--- src/rtl/mac_pkg.sv ---
// ---------------------------------------------------------------------------
// mac_pkg
// Shared definitions for the MAC sequencer slice.
//   - mac_state_t : sequencer FSM state encoding
//   - *_DEF       : default datapath widths and vector length
//   - clamp_len   : helper that limits a requested pair count to the buffer depth
// ---------------------------------------------------------------------------
package mac_pkg;

    localparam int DATA_W_DEF  = 8;   // signed weight / input width
    localparam int PSUM_W_DEF  = 16;  // signed bias / partial-sum width
    localparam int ACC_W_DEF   = 32;  // signed accumulator / result width
    localparam int VEC_LEN_DEF = 8;   // operand buffer depth

    typedef enum logic [2:0] {
        IDLE    = 3'd0,
        CLEAR   = 3'd1,
        RUN     = 3'd2,
        BIAS    = 3'd3,
        CAPTURE = 3'd4,
        DONE    = 3'd5
    } mac_state_t;

    // Limit a requested pair count to the number of buffer entries.
    function automatic int unsigned clamp_len(input int unsigned req,
                                              input int unsigned depth);
        return (req > depth) ? depth : req;
    endfunction

endpackage

--- src/rtl/mac_sat.sv ---
// ---------------------------------------------------------------------------
// mac_sat
// Combinational signed saturator: clips an ACC_W-bit two's-complement value
// to the signed PSUM_W range and sign-extends the clipped value back to ACC_W.
// Only instantiated by mac_sequencer when MAC_SEQ_SAT_EN is defined.
//
// Ports:
//   acc     in  ACC_W  value to be saturated
//   sat     out ACC_W  saturated, sign-extended value
//   clipped out 1      high when acc lies outside the PSUM_W range
// ---------------------------------------------------------------------------
module mac_sat
    import mac_pkg::*;
#(
    parameter int ACC_W  = ACC_W_DEF,
    parameter int PSUM_W = PSUM_W_DEF
) (
    input  logic [ACC_W-1:0] acc,
    output logic [ACC_W-1:0] sat,
    output logic             clipped
);

    localparam int EXT_W = ACC_W - PSUM_W;

    localparam logic [ACC_W-1:0] SAT_MAX = {{(EXT_W+1){1'b0}}, {(PSUM_W-1){1'b1}}};
    localparam logic [ACC_W-1:0] SAT_MIN = {{(EXT_W+1){1'b1}}, {(PSUM_W-1){1'b0}}};

    // The value fits in PSUM_W bits exactly when every bit above the PSUM_W
    // sign bit repeats that sign bit.
    logic [EXT_W-1:0] ext_agree;

    generate
        for (genvar gi = 0; gi < EXT_W; gi++) begin : g_agree
            assign ext_agree[gi] = (acc[PSUM_W+gi] == acc[PSUM_W-1]);
        end
    endgenerate

    assign clipped = ~(&ext_agree);

    // Direction of clipping follows the true (ACC_W) sign.
    assign sat = !clipped        ? acc     :
                 acc[ACC_W-1]    ? SAT_MIN : SAT_MAX;

endmodule

--- src/rtl/mac_sequencer.sv ---
// ---------------------------------------------------------------------------
// mac_sequencer
// Sequences the shared mac_unit datapath for one dot product plus bias:
// clear accumulator, stream len weight/input pairs out of the operand
// buffers, add the bias, capture the result and pulse done.
//
// Optional feature: define MAC_SEQ_SAT_EN to saturate the captured result to
// the signed PSUM_W range and report clipping on overflow. Without it the
// result is mac_acc unmodified and overflow is tied low.
//
// Ports:
//   clk          in   system clock (CLOCK_50 at top level)
//   rst          in   asynchronous active-high reset
//   start        in   begin a run (sampled only in IDLE)
//   len          in   pair count, latched and clamped to VEC_LEN at start
//   bias         in   signed bias, latched at start
//   busy         out  high in every state except IDLE
//   done         out  one-cycle pulse after result has been updated
//   result       out  signed result, held until the next capture
//   overflow     out  saturation flag
//   rd_en        out  operand buffer read strobe
//   rd_addr      out  operand buffer address
//   w_rdata      in   weight read data (one cycle after rd_en)
//   x_rdata      in   input read data (one cycle after rd_en)
//   mac_clear    out  zero the accumulator
//   mac_acc_en   out  accumulate mac_w*mac_x
//   mac_bias_en  out  accumulate mac_psum
//   mac_w        out  weight to the MAC (wire from w_rdata)
//   mac_x        out  input to the MAC (wire from x_rdata)
//   mac_psum     out  latched bias to the MAC
//   mac_acc      in   accumulator value
// ---------------------------------------------------------------------------
module mac_sequencer
    import mac_pkg::*;
#(
    parameter int VEC_LEN = VEC_LEN_DEF,
    parameter int DATA_W  = DATA_W_DEF,
    parameter int PSUM_W  = PSUM_W_DEF,
    parameter int ACC_W   = ACC_W_DEF,
    parameter int ADDR_W  = $clog2(VEC_LEN)
) (
    input  logic              clk,
    input  logic              rst,
    input  logic              start,
    input  logic [ADDR_W:0]   len,
    input  logic [PSUM_W-1:0] bias,
    output logic              busy,
    output logic              done,
    output logic [ACC_W-1:0]  result,
    output logic              overflow,
    output logic              rd_en,
    output logic [ADDR_W-1:0] rd_addr,
    input  logic [DATA_W-1:0] w_rdata,
    input  logic [DATA_W-1:0] x_rdata,
    output logic              mac_clear,
    output logic              mac_acc_en,
    output logic              mac_bias_en,
    output logic [DATA_W-1:0] mac_w,
    output logic [DATA_W-1:0] mac_x,
    output logic [PSUM_W-1:0] mac_psum,
    input  logic [ACC_W-1:0]  mac_acc
);

    localparam logic [ADDR_W:0] VEC_LEN_L = (ADDR_W+1)'(clamp_len(VEC_LEN, VEC_LEN));

    mac_state_t        state_reg, state_next;
    logic [ADDR_W:0]   len_reg;
    logic [PSUM_W-1:0] bias_reg;
    logic [ADDR_W-1:0] cnt_reg, cnt_next;
    logic [ACC_W-1:0]  result_reg;
    logic              overflow_reg;

    logic [ADDR_W:0]   len_clamped;
    logic [ADDR_W:0]   len_last;
    logic              run_last;

    logic [ACC_W-1:0]  capture_value;
    logic              capture_ovf;

    // Clamp before latching so rd_addr can never leave the buffer.
    assign len_clamped = (len > VEC_LEN_L) ? VEC_LEN_L : len;

    // Only meaningful in RUN, where len_reg is at least 1.
    assign len_last = len_reg - (ADDR_W+1)'(1);
    assign run_last = ({1'b0, cnt_reg} == len_last);

    // -----------------------------------------------------------------------
    // Result path: optional saturation of the accumulator at capture time
    // -----------------------------------------------------------------------
`ifdef MAC_SEQ_SAT_EN
    logic [ACC_W-1:0] sat_value;
    logic             sat_clip;

    mac_sat #(
        .ACC_W  (ACC_W),
        .PSUM_W (PSUM_W)
    ) u_mac_sat (
        .acc     (mac_acc),
        .sat     (sat_value),
        .clipped (sat_clip)
    );

    assign capture_value = sat_value;
    assign capture_ovf   = sat_clip;
`else
    assign capture_value = mac_acc;
    assign capture_ovf   = 1'b0;
`endif

    // -----------------------------------------------------------------------
    // State and datapath registers
    // -----------------------------------------------------------------------
    always_ff @(posedge clk or posedge rst) begin
        if (rst) begin
            state_reg    <= IDLE;
            len_reg      <= '0;
            bias_reg     <= '0;
            cnt_reg      <= '0;
            result_reg   <= '0;
            overflow_reg <= 1'b0;
        end else begin
            state_reg <= state_next;
            cnt_reg   <= cnt_next;

            if (state_reg == IDLE && start) begin
                len_reg  <= len_clamped;
                bias_reg <= bias;
            end

            if (state_reg == CAPTURE) begin
                result_reg   <= capture_value;
                overflow_reg <= capture_ovf;
            end
        end
    end

    // -----------------------------------------------------------------------
    // Next state and per-state strobes
    // -----------------------------------------------------------------------
    always_comb begin
        state_next  = state_reg;
        cnt_next    = cnt_reg;
        rd_en       = 1'b0;
        rd_addr     = '0;
        mac_clear   = 1'b0;
        mac_acc_en  = 1'b0;
        mac_bias_en = 1'b0;

        case (state_reg)
            IDLE: begin
                if (start) begin
                    state_next = CLEAR;
                end
            end

            CLEAR: begin
                mac_clear = 1'b1;
                cnt_next  = '0;
                // Prefetch entry 0 so its data is ready in the first RUN cycle.
                if (len_reg != '0) begin
                    rd_en      = 1'b1;
                    rd_addr    = '0;
                    state_next = RUN;
                end else begin
                    state_next = BIAS;
                end
            end

            RUN: begin
                // Accumulate data fetched last cycle while fetching the next
                // entry; the final RUN cycle only consumes.
                mac_acc_en = 1'b1;
                if (run_last) begin
                    state_next = BIAS;
                end else begin
                    rd_en    = 1'b1;
                    rd_addr  = cnt_reg + ADDR_W'(1);
                    cnt_next = cnt_reg + ADDR_W'(1);
                end
            end

            BIAS: begin
                mac_bias_en = 1'b1;
                state_next  = CAPTURE;
            end

            CAPTURE: begin
                state_next = DONE;
            end

            DONE: begin
                state_next = IDLE;
            end

            default: begin
                state_next = IDLE;
            end
        endcase
    end

    assign busy     = (state_reg != IDLE);
    assign done     = (state_reg == DONE);
    assign result   = result_reg;
    assign overflow = overflow_reg;
    assign mac_w    = w_rdata;
    assign mac_x    = x_rdata;
    assign mac_psum = bias_reg;

endmodule

--- config.mk ---
export PLATFORM = ihp-sg13g2
export DESIGN_NAME = mac_sequencer
export DESIGN_NICKNAME = d
export VERILOG_FILES = /design/src/rtl/mac_pkg.sv /design/src/rtl/mac_sat.sv /design/src/rtl/mac_sequencer.sv
export SDC_FILE = /design/constraint.sdc
export NUM_CORES = 1
export LEC_CHECK = 0
export BUFFER_PORTS_ARGS = -buffer_cell sg13g2_buf_2
export CORE_MARGIN = 17
export CORE_UTILIZATION = 50
export CTS_BUF_LIST = sg13g2_buf_4 sg13g2_buf_8 sg13g2_buf_16
export DETAILED_ROUTE_END_ITERATION = 8
export PLACE_DENSITY = 0.92
export SLEW_MARGIN = 5
export SYNTH_ARGS = -nofsm -noshare
export SYNTH_HDL_FRONTEND = slang
export SYNTH_SLANG_ARGS = --single-unit
export TNS_END_PERCENT = 10
--- constraint.sdc ---
create_clock -name clk -period 1.9 [get_ports clk]
set_input_delay 0 -clock clk [delete_from_list [all_inputs] [get_ports clk]]
set_output_delay 0 -clock clk [all_outputs]
set_load 0.01 [all_outputs]
==> summary.txt, run 1 <==
Status
  • Status: finished, violations left
  • Failing checks: max-fanout violations

STA
  • Final hold violation count: 0
  • Tmin final: 1.74 ns
  • Count of final max-slew check failures: 0
  • Setup violators final: 0
  • Worst Tran Pin Value: 0.436 ns
  • Setup TNS: 0 ns
  • Max_slew headroom: 82.6%
  • F_max: 574 MHz
  • RSZ-0062 raised after global routing: false
  • Final period util: 91.8%
  • Setup Skew: 0.00699 ns
  • Max-fanout violation count: 1

Drt
  • Vias: 2270
  • Metal4 routed WL: 618 um
  • Residual DRC: 0
  • Drt wl/cell: 34.9 um
  • DRT antenna net count: 0
  • DRT iter0 DRCs: 273
  • Final wirelength: 13.4 mm
  • 1st-pass router iterations: 4
  • Metal3 WL: 5.25 mm
  • Via/cell ratio: 5.93
  • Wl on Metal2: 7.48 mm

Power and ir drop
  • Power after layout: 6.18 mW
  • Peak VDD IR: 0.00859 V
  • Cell Int Power: 4.68 mW
  • Pwr dens: 852 nW/um^2
  • Switch share: 24.4%
  • Sequential share of power: 44.5%
  • Lkg Pwr: 173 nW
  • Power share of the clock group: 28.7%
  • Psw: 1.51 mW
  • Logic pwr share: 26.8%

Global routing
  • Initial antenna violation count: 0
  • First-pass GRT wire length: 19.6 mm
  • Global Route Usage Sum: 11.0%
  • Largest net degree at the start of global routing: 17
  • Via count of the first global-routing pass: 2333
  • Grt ovf: 0

Die
  • IO Pins: 145
  • CORE AREA: 8620 sq um
  • Die footprint: 16800 sq um
  • FP Rows: 24
  • Initial Utilization: 53.1%
  • Die Width: 130 um
  • Die Ht: 130 um
  • Well tap count: 0

Logic synthesis
  • Post-synthesis sequential area ratio: 62.1%
  • Avg Cell Area, Syn: 23.5 sq um
  • Post-Syn Nets: 266
  • Distinct cells, synth: 25
  • Synthesis Warnings: 1
  • Cell count after synthesis: 195
  • Cell Area, Synth: 4580 sq um
  • Yosys reg bits: 58

Placement
  • DP HPWL: 7.34 mm
  • Placer congestion estimate: 0.573
  • # port buffers: 111

Clock tree
  • Root buffer cell: buf_4
  • Longest Clk Path Bufs: 2
  • Post-CTS setup buffer count: 0
  • Clock tree from TritonCTS: built
  • TritonCTS Buffers: 17
  • Worst skew pair latency: 0.46 ns
  • Clock transition at the registers of the reported paths: 0.03 ns
  • Clock Sinks: 58
  • Post-cts resize count: 0
  • CTS Hold Bufs: 61
  • H-Tree Level Count: 4

Worst setup path
  • Startpoint Class: register
  • Kind of critical path: reg2out
  • Critical path peak fanout: 8
  • Critical Path AT: 1.74 ns
  • Critical path required time: 1.90 ns
  • CP Capture Type: output port

Cells and area
  • Synth-to-layout area growth: 58.5%
  • FILL cells: 267
  • Commonest non-fill, non-tap cell in the layout: buf_2
  • Nets@finish: 450
  • Max reg flops: 32
  • Highest-count cells in the layout ignoring fill and taps: buf_2 (114), dlygate4sd3_1 (61), dfrbpq_1 (58)
  • Fraction of layout cells with a size suffix above 1: 35.5%
  • Antenna diodes: 0

Flow run
  • Max-cap viol count: 0

Min path
  • HP Class: in2out
==> final timing paths <==
check,cells after the start,slack [ns],to,startpoint
setup / recovery,6,0.16,rd_en,cnt_reg[1]
hold / removal,0,0.000008,mac_w[0],w_rdata[0]
setup reg to reg,4,0.28,mac_psum[8],state_reg[0]
hold reg to reg,1,0.32,mac_psum[1],mac_psum[1]
max in group asynchronous,6,1.08,cnt_reg[0],rst
min in group asynchronous,3,0.27,mac_psum[3],rst
==> cells in the mapped netlist <==
cell | instances | area, sq um
nand2b_1 | 8 | 72.6
tielo | 1 | 7.26
nor2_1 | 4 | 29.0
buf_2 | 6 | 54.4
and2_1 | 4 | 36.3
inv_1 | 4 | 21.8
nor4_1 | 1 | 10.9
buf_4 | 1 | 14.5
nor2_2 | 3 | 32.7
o21ai_1 | 9 | 81.6
a21oi_1 | 1 | 9.07
nand3_1 | 3 | 27.2
or2_1 | 1 | 9.07
mux2_1 | 50 | 907
nand3b_1 | 1 | 12.7
dfrbpq_1 | 58 | 2840
xor2_1 | 1 | 14.5
xnor2_1 | 4 | 58.1
nor4_2 | 2 | 43.5
nor2b_1 | 6 | 54.4
buf_1 | 18 | 131
nor3_1 | 2 | 18.1
a221oi_1 | 1 | 14.5
buf_8 | 2 | 47.2
nand2_1 | 4 | 29.0
==> power groups by stage <==
stage | registers [mW] | clock network (mW) | logic (mW)
final | 2.75 | 1.77 | 1.66
after global routing | 2.80 | 1.85 | 1.77
after CTS | 2.72 | 1.78 | 1.58
after detailed placement | 2.72 | 0 | 1.43
after global placement | 2.70 | 0 | 1.39
after floorplan | 2.78 | 0 | 0.761
==> kinds of logic after synthesis <==
family / share of synthesized area, %
flip-flops: 62.1
multiplexers: 19.8
AND/OR/NAND/NOR: 8.20
buffers and inverters: 5.87
AO/OA/AOI/OAI: 2.30
XOR/XNOR: 1.59
other: 0.159
==> per-stage QoR <==
step / setup slack (ns) / instances / hold WS [ns] / instance area, sq um / util [%]
final: 0.157 / 383 / 0.00000759 / 7260 / 84.2
after global routing: 0.0437 / 383 / 0.0000714 / 7260 / 84.2
after floorplan: 0.675 / 195 / 0.0669 / 4580 / -
after global placement: 0.625 / 299 / 0.0000401 / 5490 / 63.7
after detailed placement: 0.558 / 299 / 0.0000401 / 5490 / 63.7
after CTS: 0.212 / 383 / 0.0000401 / 7260 / 84.2
==> layer usage <==
layer   up-vias  part of all wire, %  global-route usage (%)
Metal5        -                0.030                       0
Metal4        2                  4.6                   0.802
Metal3       99                   39                    14.5
Metal2     1102                   56                    30.8
Metal1     1067                    -                       -
==> worst max-delay path, stage by stage (launching register included) <==
cell and delay (ns):
dfrbpq_1 0.29, nand3_1 0.15, nor4_2 0.12, a221oi_1 0.08, o21ai_1 0.39, o21ai_1 0.14, buf_2 0.12
==> cell type report <==
class	count	area [sq um]	share of cell area [%]
Timing Repair Buffer	192	2150	29.7
Clock inverter	6	32.7	0.450
Multi-Input combinational cell	105	1460	20.1
Inverter	4	21.8	0.300
Tie cell	1	7.26	0.100
Clock buffer	17	740	10.2
Sequential cell	58	2840	39.1
No activity file was read; power rests on OpenSTA's default activity.
==> inputs of run 2 (changes only) <==
- BUFFER_PORTS_ARGS: -buffer_cell sg13g2_buf_2 -> not set
- CORE_UTILIZATION: 50 -> 61
- DONT_BUFFER_PORTS: not set -> 1
- PLACE_DENSITY: 0.92 -> 0.86
==> run 2 against run 1 <==
Effect of this change:
- the run still ends with max-fanout violations unresolved
- non-clock buffer count fell by 107
- critical path depth decreased by 1
- die area fell by 13%
- clock-buffer cell count stayed put
- combinational power decreased by 35%
- core utilization up 4.3 points
- clock power about the same
- first-iteration DRC count shrank 37%
- critical path type unchanged
- critical endpoint unchanged
==> summary.txt, run 2 (synthesized netlist as in run 1, its figures left out) <==
Global routing
  • Largest net degree at the start of global routing: 17 (unchanged)
  • Global Route Usage Sum: 11.4% (+0.43 points)
  • Grt ovf: 0 (unchanged)
  • First-pass GRT wire length: 17.1 mm (-12%)
  • Via count of the first global-routing pass: 1914 (-18%)
  • Initial antenna violation count: 0 (unchanged)

STA
  • Max_slew headroom: 82.2% (-0.42 points)
  • Final hold violation count: 0 (unchanged)
  • Count of final max-slew check failures: 0 (unchanged)
  • Worst Tran Pin Value: 0.446 ns (+0.0106 ns)
  • Setup TNS: 0 ns (unchanged)
  • Final period util: 89.1% (-2.7 points)
  • Setup violators final: 0 (unchanged)
  • Setup Skew: 0.00587 ns (-0.00112 ns)
  • Max-fanout violation count: 1 (unchanged)
  • Tmin final: 1.69 ns (-0.0511 ns)
  • RSZ-0062 raised after global routing: false
  • F_max: 591 MHz (+3.0%)

Min path
  • Hold wc startpoint: x_rdata[3]
  • HP Class: in2out

Drt
  • Residual DRC: 0 (unchanged)
  • Vias: 1904 (-16%)
  • Via/cell ratio: 6.90 (+16%)
  • Metal3 WL: 4.24 mm (-19%)
  • 1st-pass router iterations: 4 (unchanged)
  • Drt wl/cell: 42.8 um (+23%)
  • Final wirelength: 11.8 mm (-12%)
  • DRT antenna net count: 0 (unchanged)
  • DRT iter0 DRCs: 171 (-37%)
  • Metal4 routed WL: 439 um (-29%)
  • Wl on Metal2: 7.12 mm (-4.9%)

Die
  • IO Pins: 145 (unchanged)
  • FP Rows: 22 (-8.3%)
  • Die Width: 121 um (-7.0%)
  • Die footprint: 14600 sq um (-13%)
  • Initial Utilization: 64.1% (+11 points)
  • Die Ht: 121 um (-7.0%)
  • CORE AREA: 7150 sq um (-17%)
  • Well tap count: 0 (unchanged)

Worst setup path
  • Kind of critical path: reg2out
  • Critical Path AT: 1.69 ns (-0.05 ns)
  • Critical path required time: 1.90 ns (about the same)
  • Reg2reg path depth: 4 (unchanged)
  • Critical path peak fanout: 8 (unchanged)
  • Critical Path Start: cnt_reg[1]
  • Reg2reg start: state_reg[0]
  • CP Capture Point: rd_en
  • Startpoint Class: register
  • Reg2reg setup slack: 0.31 ns (+0.03 ns)
  • CP Capture Type: output port
  • RR Endpoint: mac_psum[0]

Clock tree
  • Clock Sinks: 58 (unchanged)
  • Longest Clk Path Bufs: 2 (unchanged)
  • Post-cts resize count: 0 (unchanged)
  • Root buffer cell: buf_4
  • Post-CTS setup buffer count: 0 (unchanged)
  • Clock transition at the registers of the reported paths: 0.03 ns (about the same)
  • TritonCTS Buffers: 17 (unchanged)
  • Clock tree from TritonCTS: built
  • H-Tree Level Count: 4 (unchanged)
  • Worst skew pair latency: 0.45 ns (about the same)
  • CTS Hold Bufs: 63 (+3.3%)

Cells and area
  • Synth-to-layout area growth: 38.1%
  • Fraction of layout cells with a size suffix above 1: 9.42% (-26 points)
  • Commonest non-fill, non-tap cell in the layout: dlygate4sd3_1
  • Antenna diodes: 0 (unchanged)
  • Nets@finish: 343 (-24%)
  • FILL cells: 157 (-41%)
  • Post-route cell area: 6320 sq um (-13%)
  • Max reg flops: 32 (unchanged)
  • Highest-count cells in the layout ignoring fill and taps: dlygate4sd3_1 (63), dfrbpq_1 (58), mux2_1 (50)

Placement
  • DP HPWL: 7.00 mm (-4.6%)
  • # port buffers: 0 (-100%)
  • DP Area: 4520 sq um (-18%)
  • Placer congestion estimate: 0.509 (-11%)

Power and ir drop
  • Lkg Pwr: 133 nW (-23%)
  • Peak VDD IR: 0.00765 V (-11%)
  • Pwr dens: 919 nW/um^2 (+7.8%)

Flow run
  • Max-cap viol count: 0 (unchanged)

Status
  • Status: finished, violations left
  • Failing checks: max-fanout violations
run 2: per-layer routing:
metal,vias to the layer above,part of all wire (%),GRT usage [%]
Metal2,965,60,33.8
Metal3,86,36,13.9
Metal4,0,3.7,0.393
Metal5,-,0,0
Metal1,853,-,-
run 2: report_power, final:
group / internal (mW) / switching (mW)
Combinational: 0.643 / 0.436
Sequential: 2.48 / 0.469
Clock: 1.29 / 0.488
run 2: layout make-up:
cell class	instances	area, sq um	share of cell area, %
Sequential cell	58	2840	45.0
Timing Repair Buffer	85	1220	19.2
Clock buffer	17	740	11.7
Multi-Input combinational cell	105	1460	23.1
Clock inverter	6	32.7	0.517
Tie cell	1	7.26	0.115
Inverter	4	21.8	0.345
run 2: how the worst min path moves through the flow:
stage | to | slack, ns | cells after the start
after global placement | mac_w[2] | 0.00004 | 0
after global routing | mac_w[5] | 0.0001 | 0
final | mac_x[3] | 0.000008 | 0
after floorplan | mac_w[0] | 0.07 | 1
after CTS | mac_w[2] | 0.00004 | 0
after detailed placement | mac_w[2] | 0.00004 | 0
run 2: critical path: stages, from the launching register on:
cell and delay [ns]:
dfrbpq_1 0.29, nand3_1 0.16, nor4_2 0.12, a221oi_1 0.09
o21ai_1 0.38, o21ai_1 0.21
run 2: per-stage QoR:
stage | total power, mW | hold WS (ns) | setup WS, ns | utilization, % | std cells
global placement | 3.71 | 0.0000419 | 0.613 | 63.1 | 189
finish | 5.80 | 0.00000827 | 0.208 | 88.4 | 276
CTS | 5.70 | 0.0000419 | 0.259 | 88.4 | 276
floorplan | 3.54 | 0.0669 | 0.675 | - | 195
detailed placement | 3.79 | 0.0000419 | 0.462 | 63.2 | 190
global route | 6.01 | 0.000119 | 0.0826 | 88.4 | 276
==> inputs of run 3 (changes only) <==
- REMOVE_ABC_BUFFERS: not set -> 1
==> run 3 against run 2 <==
Effect of this change:
- the run still ends with max-fanout violations unresolved
- core utilization decreased by 0.66 points
- setup slack improved by 0.024 ns
- sequential power about the same
- maximum frequency increased by 1.5%
- clock-buffer cell count unchanged
- wire length decreased by 9.0%
- design area decreased by 0.75%
- clock skew decreased by 0.0024 ns
- critical path type unchanged
- critical endpoint unchanged
- largest cell class unchanged
==> summary.txt, run 3 (synthesized netlist as in run 1, its figures left out) <==
Clock tree
  • Clock tree from TritonCTS: built
  • Clock Sinks: 58 (unchanged)
  • H-Tree Level Count: 4 (unchanged)
  • TritonCTS Buffers: 17 (unchanged)
  • Post-CTS setup buffer count: 0 (unchanged)
  • Worst skew pair latency: 0.45 ns (about the same)
  • Root buffer cell: buf_4
  • Clock transition at the registers of the reported paths: 0.03 ns (about the same)
  • Longest Clk Path Bufs: 2 (unchanged)

Drt
  • Wl on Metal2: 5.88 mm (-17%)
  • Final wirelength: 10.7 mm (-9.0%)
  • Residual DRC: 0 (unchanged)
  • 1st-pass router iterations: 4 (unchanged)
  • Metal3 WL: 4.77 mm (+12%)
  • Drt wl/cell: 39.8 um (-7.0%)
  • Metal4 routed WL: 90 um (-79%)
  • DRT iter0 DRCs: 92 (-46%)
  • Vias: 1768 (-7.1%)
  • DRT antenna net count: 0 (unchanged)
  • Via/cell ratio: 6.55 (-5.1%)

STA
  • Max_slew headroom: 82.3% (about the same)
  • Setup violators final: 0 (unchanged)
  • F_max: 600 MHz (+1.5%)
  • RSZ-0062 raised after global routing: false
  • Setup TNS: 0 ns (unchanged)
  • Hold slack final: 0.0000949 ns (+0.0000867 ns)
  • Count of final max-slew check failures: 0 (unchanged)
  • Worst Tran Pin Value: 0.445 ns (-0.00169 ns)
  • Final period util: 87.8% (-1.3 points)
  • Setup Skew: 0.00350 ns (-0.00236 ns)
  • Tmin final: 1.67 ns (-0.0244 ns)
  • Max-fanout violation count: 1 (unchanged)
  • Final hold violation count: 0 (unchanged)

Placement
  • # port buffers: 0 (unchanged)
  • DP HPWL: 6.83 mm (-2.4%)
  • Placer congestion estimate: 0.599 (+18%)
  • Post-placement cell count: 185 (-2.6%)

Global routing
  • Largest net degree at the start of global routing: 17 (unchanged)
  • Initial antenna violation count: 0 (unchanged)
  • Grt ovf: 0 (unchanged)
  • Global Route Usage Sum: 10.5% (-0.90 points)
  • First-pass GRT wire length: 15.7 mm (-8.6%)
  • Via count of the first global-routing pass: 1904 (-0.52%)

Worst setup path
  • Kind of critical path: reg2out
  • Critical path required time: 1.90 ns (about the same)
  • Startpoint Class: register
  • Critical Path Start: cnt_reg[1]
  • Reg2reg start: state_reg[0]
  • Critical Path AT: 1.67 ns (-0.02 ns)
  • Critical path peak fanout: 8 (unchanged)
  • CP Capture Type: output port

Die
  • CORE AREA: 7150 sq um (unchanged)
  • Die Width: 121 um (unchanged)
  • Initial Utilization: 64.1% (unchanged)
  • IO Pins: 145 (unchanged)
  • FP Rows: 22 (unchanged)
  • Well tap count: 0 (unchanged)
  • Die Ht: 121 um (unchanged)
  • Die footprint: 14600 sq um (unchanged)

Status
  • Status: finished, violations left
  • Failing checks: max-fanout violations

Cells and area
  • Commonest non-fill, non-tap cell in the layout: dlygate4sd3_1
  • Highest-count cells in the layout ignoring fill and taps: dlygate4sd3_1 (62), dfrbpq_1 (58), mux2_1 (50)
  • Antenna diodes: 0 (unchanged)
  • Fin cells: 270 (-2.2%)
  • Nets@finish: 337 (-1.7%)
  • Synth-to-layout area growth: 37.0%
  • Fraction of layout cells with a size suffix above 1: 9.63% (+0.21 points)
  • Max reg flops: 32 (unchanged)

Power and ir drop
  • Peak VDD IR: 0.00900 V (+18%)
  • Pwr dens: 913 nW/um^2 (-0.63%)
  • Lkg Pwr: 136 nW (+2.5%)

Flow run
  • Max-cap viol count: 0 (unchanged)

Min path
  • HP Class: in2out
  • Hold wc startpoint: w_rdata[0]
-- run 3: cell types whose count changed in the layout (fill, tap and decap cells not counted) --
cell,change
buf_2,-1
dlygate4sd3_1,-1
buf_1,-5
buf_4,+1
-- run 3: metal layers --
metal   track usage, %  vias to the layer above  part of all wire, %
Metal1               -                      843                    -
Metal2            27.5                      903                   55
Metal3            15.8                       22                   44
Metal4               0                        0                 0.84
Metal5               0                        -                    0
-- run 3: area by class of cell --
type	count	area (sq um)
clock inverter	6	32.7
tie	1	7.26
clock buffer	17	740
sequential	58	2840
timing repair buffer	79	1170
inverter	4	21.8
fill	159	873
multi-input combinational	105	1460
-- run 3: final timing paths --
check / to / slack (ns) / cells after the start
worst min-delay path: mac_w[0] / 0.00009 / 0
min in group asynchronous: mac_psum[8] / 0.27 / 2
max in group asynchronous: result[28] / 1.07 / 4
worst max register to register: len_reg[1] / 0.39 / 6
worst min register to register: result[18] / 0.36 / 1
worst max-delay path: rd_en / 0.23 / 5
-- run 3: repair_timing --
item                                   4_1_cts  5_1_grt
hold buffers                                62        0
resized for setup                            0        0
setup endpoints to repair                    0        0
endpoints found under the hold margin       57        0
-- run 3: power breakdown --
group          internal [mW]  switching, mW
clock                   1.29          0.477
sequential              2.48          0.459
combinational          0.627          0.392
total                   4.40           1.33
-- run 3: worst max-delay path, stage by stage, from the launching register on --
cell and delay [ns]:
dfrbpq_1 0.28, nand3_1 0.14, nor4_2 0.12, a221oi_1 0.09, o21ai_1 0.40, o21ai_1 0.19
-- run 3: through the flow --
step / power, mW / instance area, sq um / setup slack (ns) / util [%]
6_report: 5.72 / 6270 / 0.232 / 87.8
5_1_grt: 5.94 / 6270 / 0.0946 / 87.8
4_1_cts: 5.66 / 6270 / 0.238 / 87.8
3_5_place_dp: 3.76 / 4490 / 0.504 / 62.8
3_3_place_gp: 3.70 / 4490 / 0.608 / 62.8
2_1_floorplan: 3.49 / 4330 / 0.105 / -
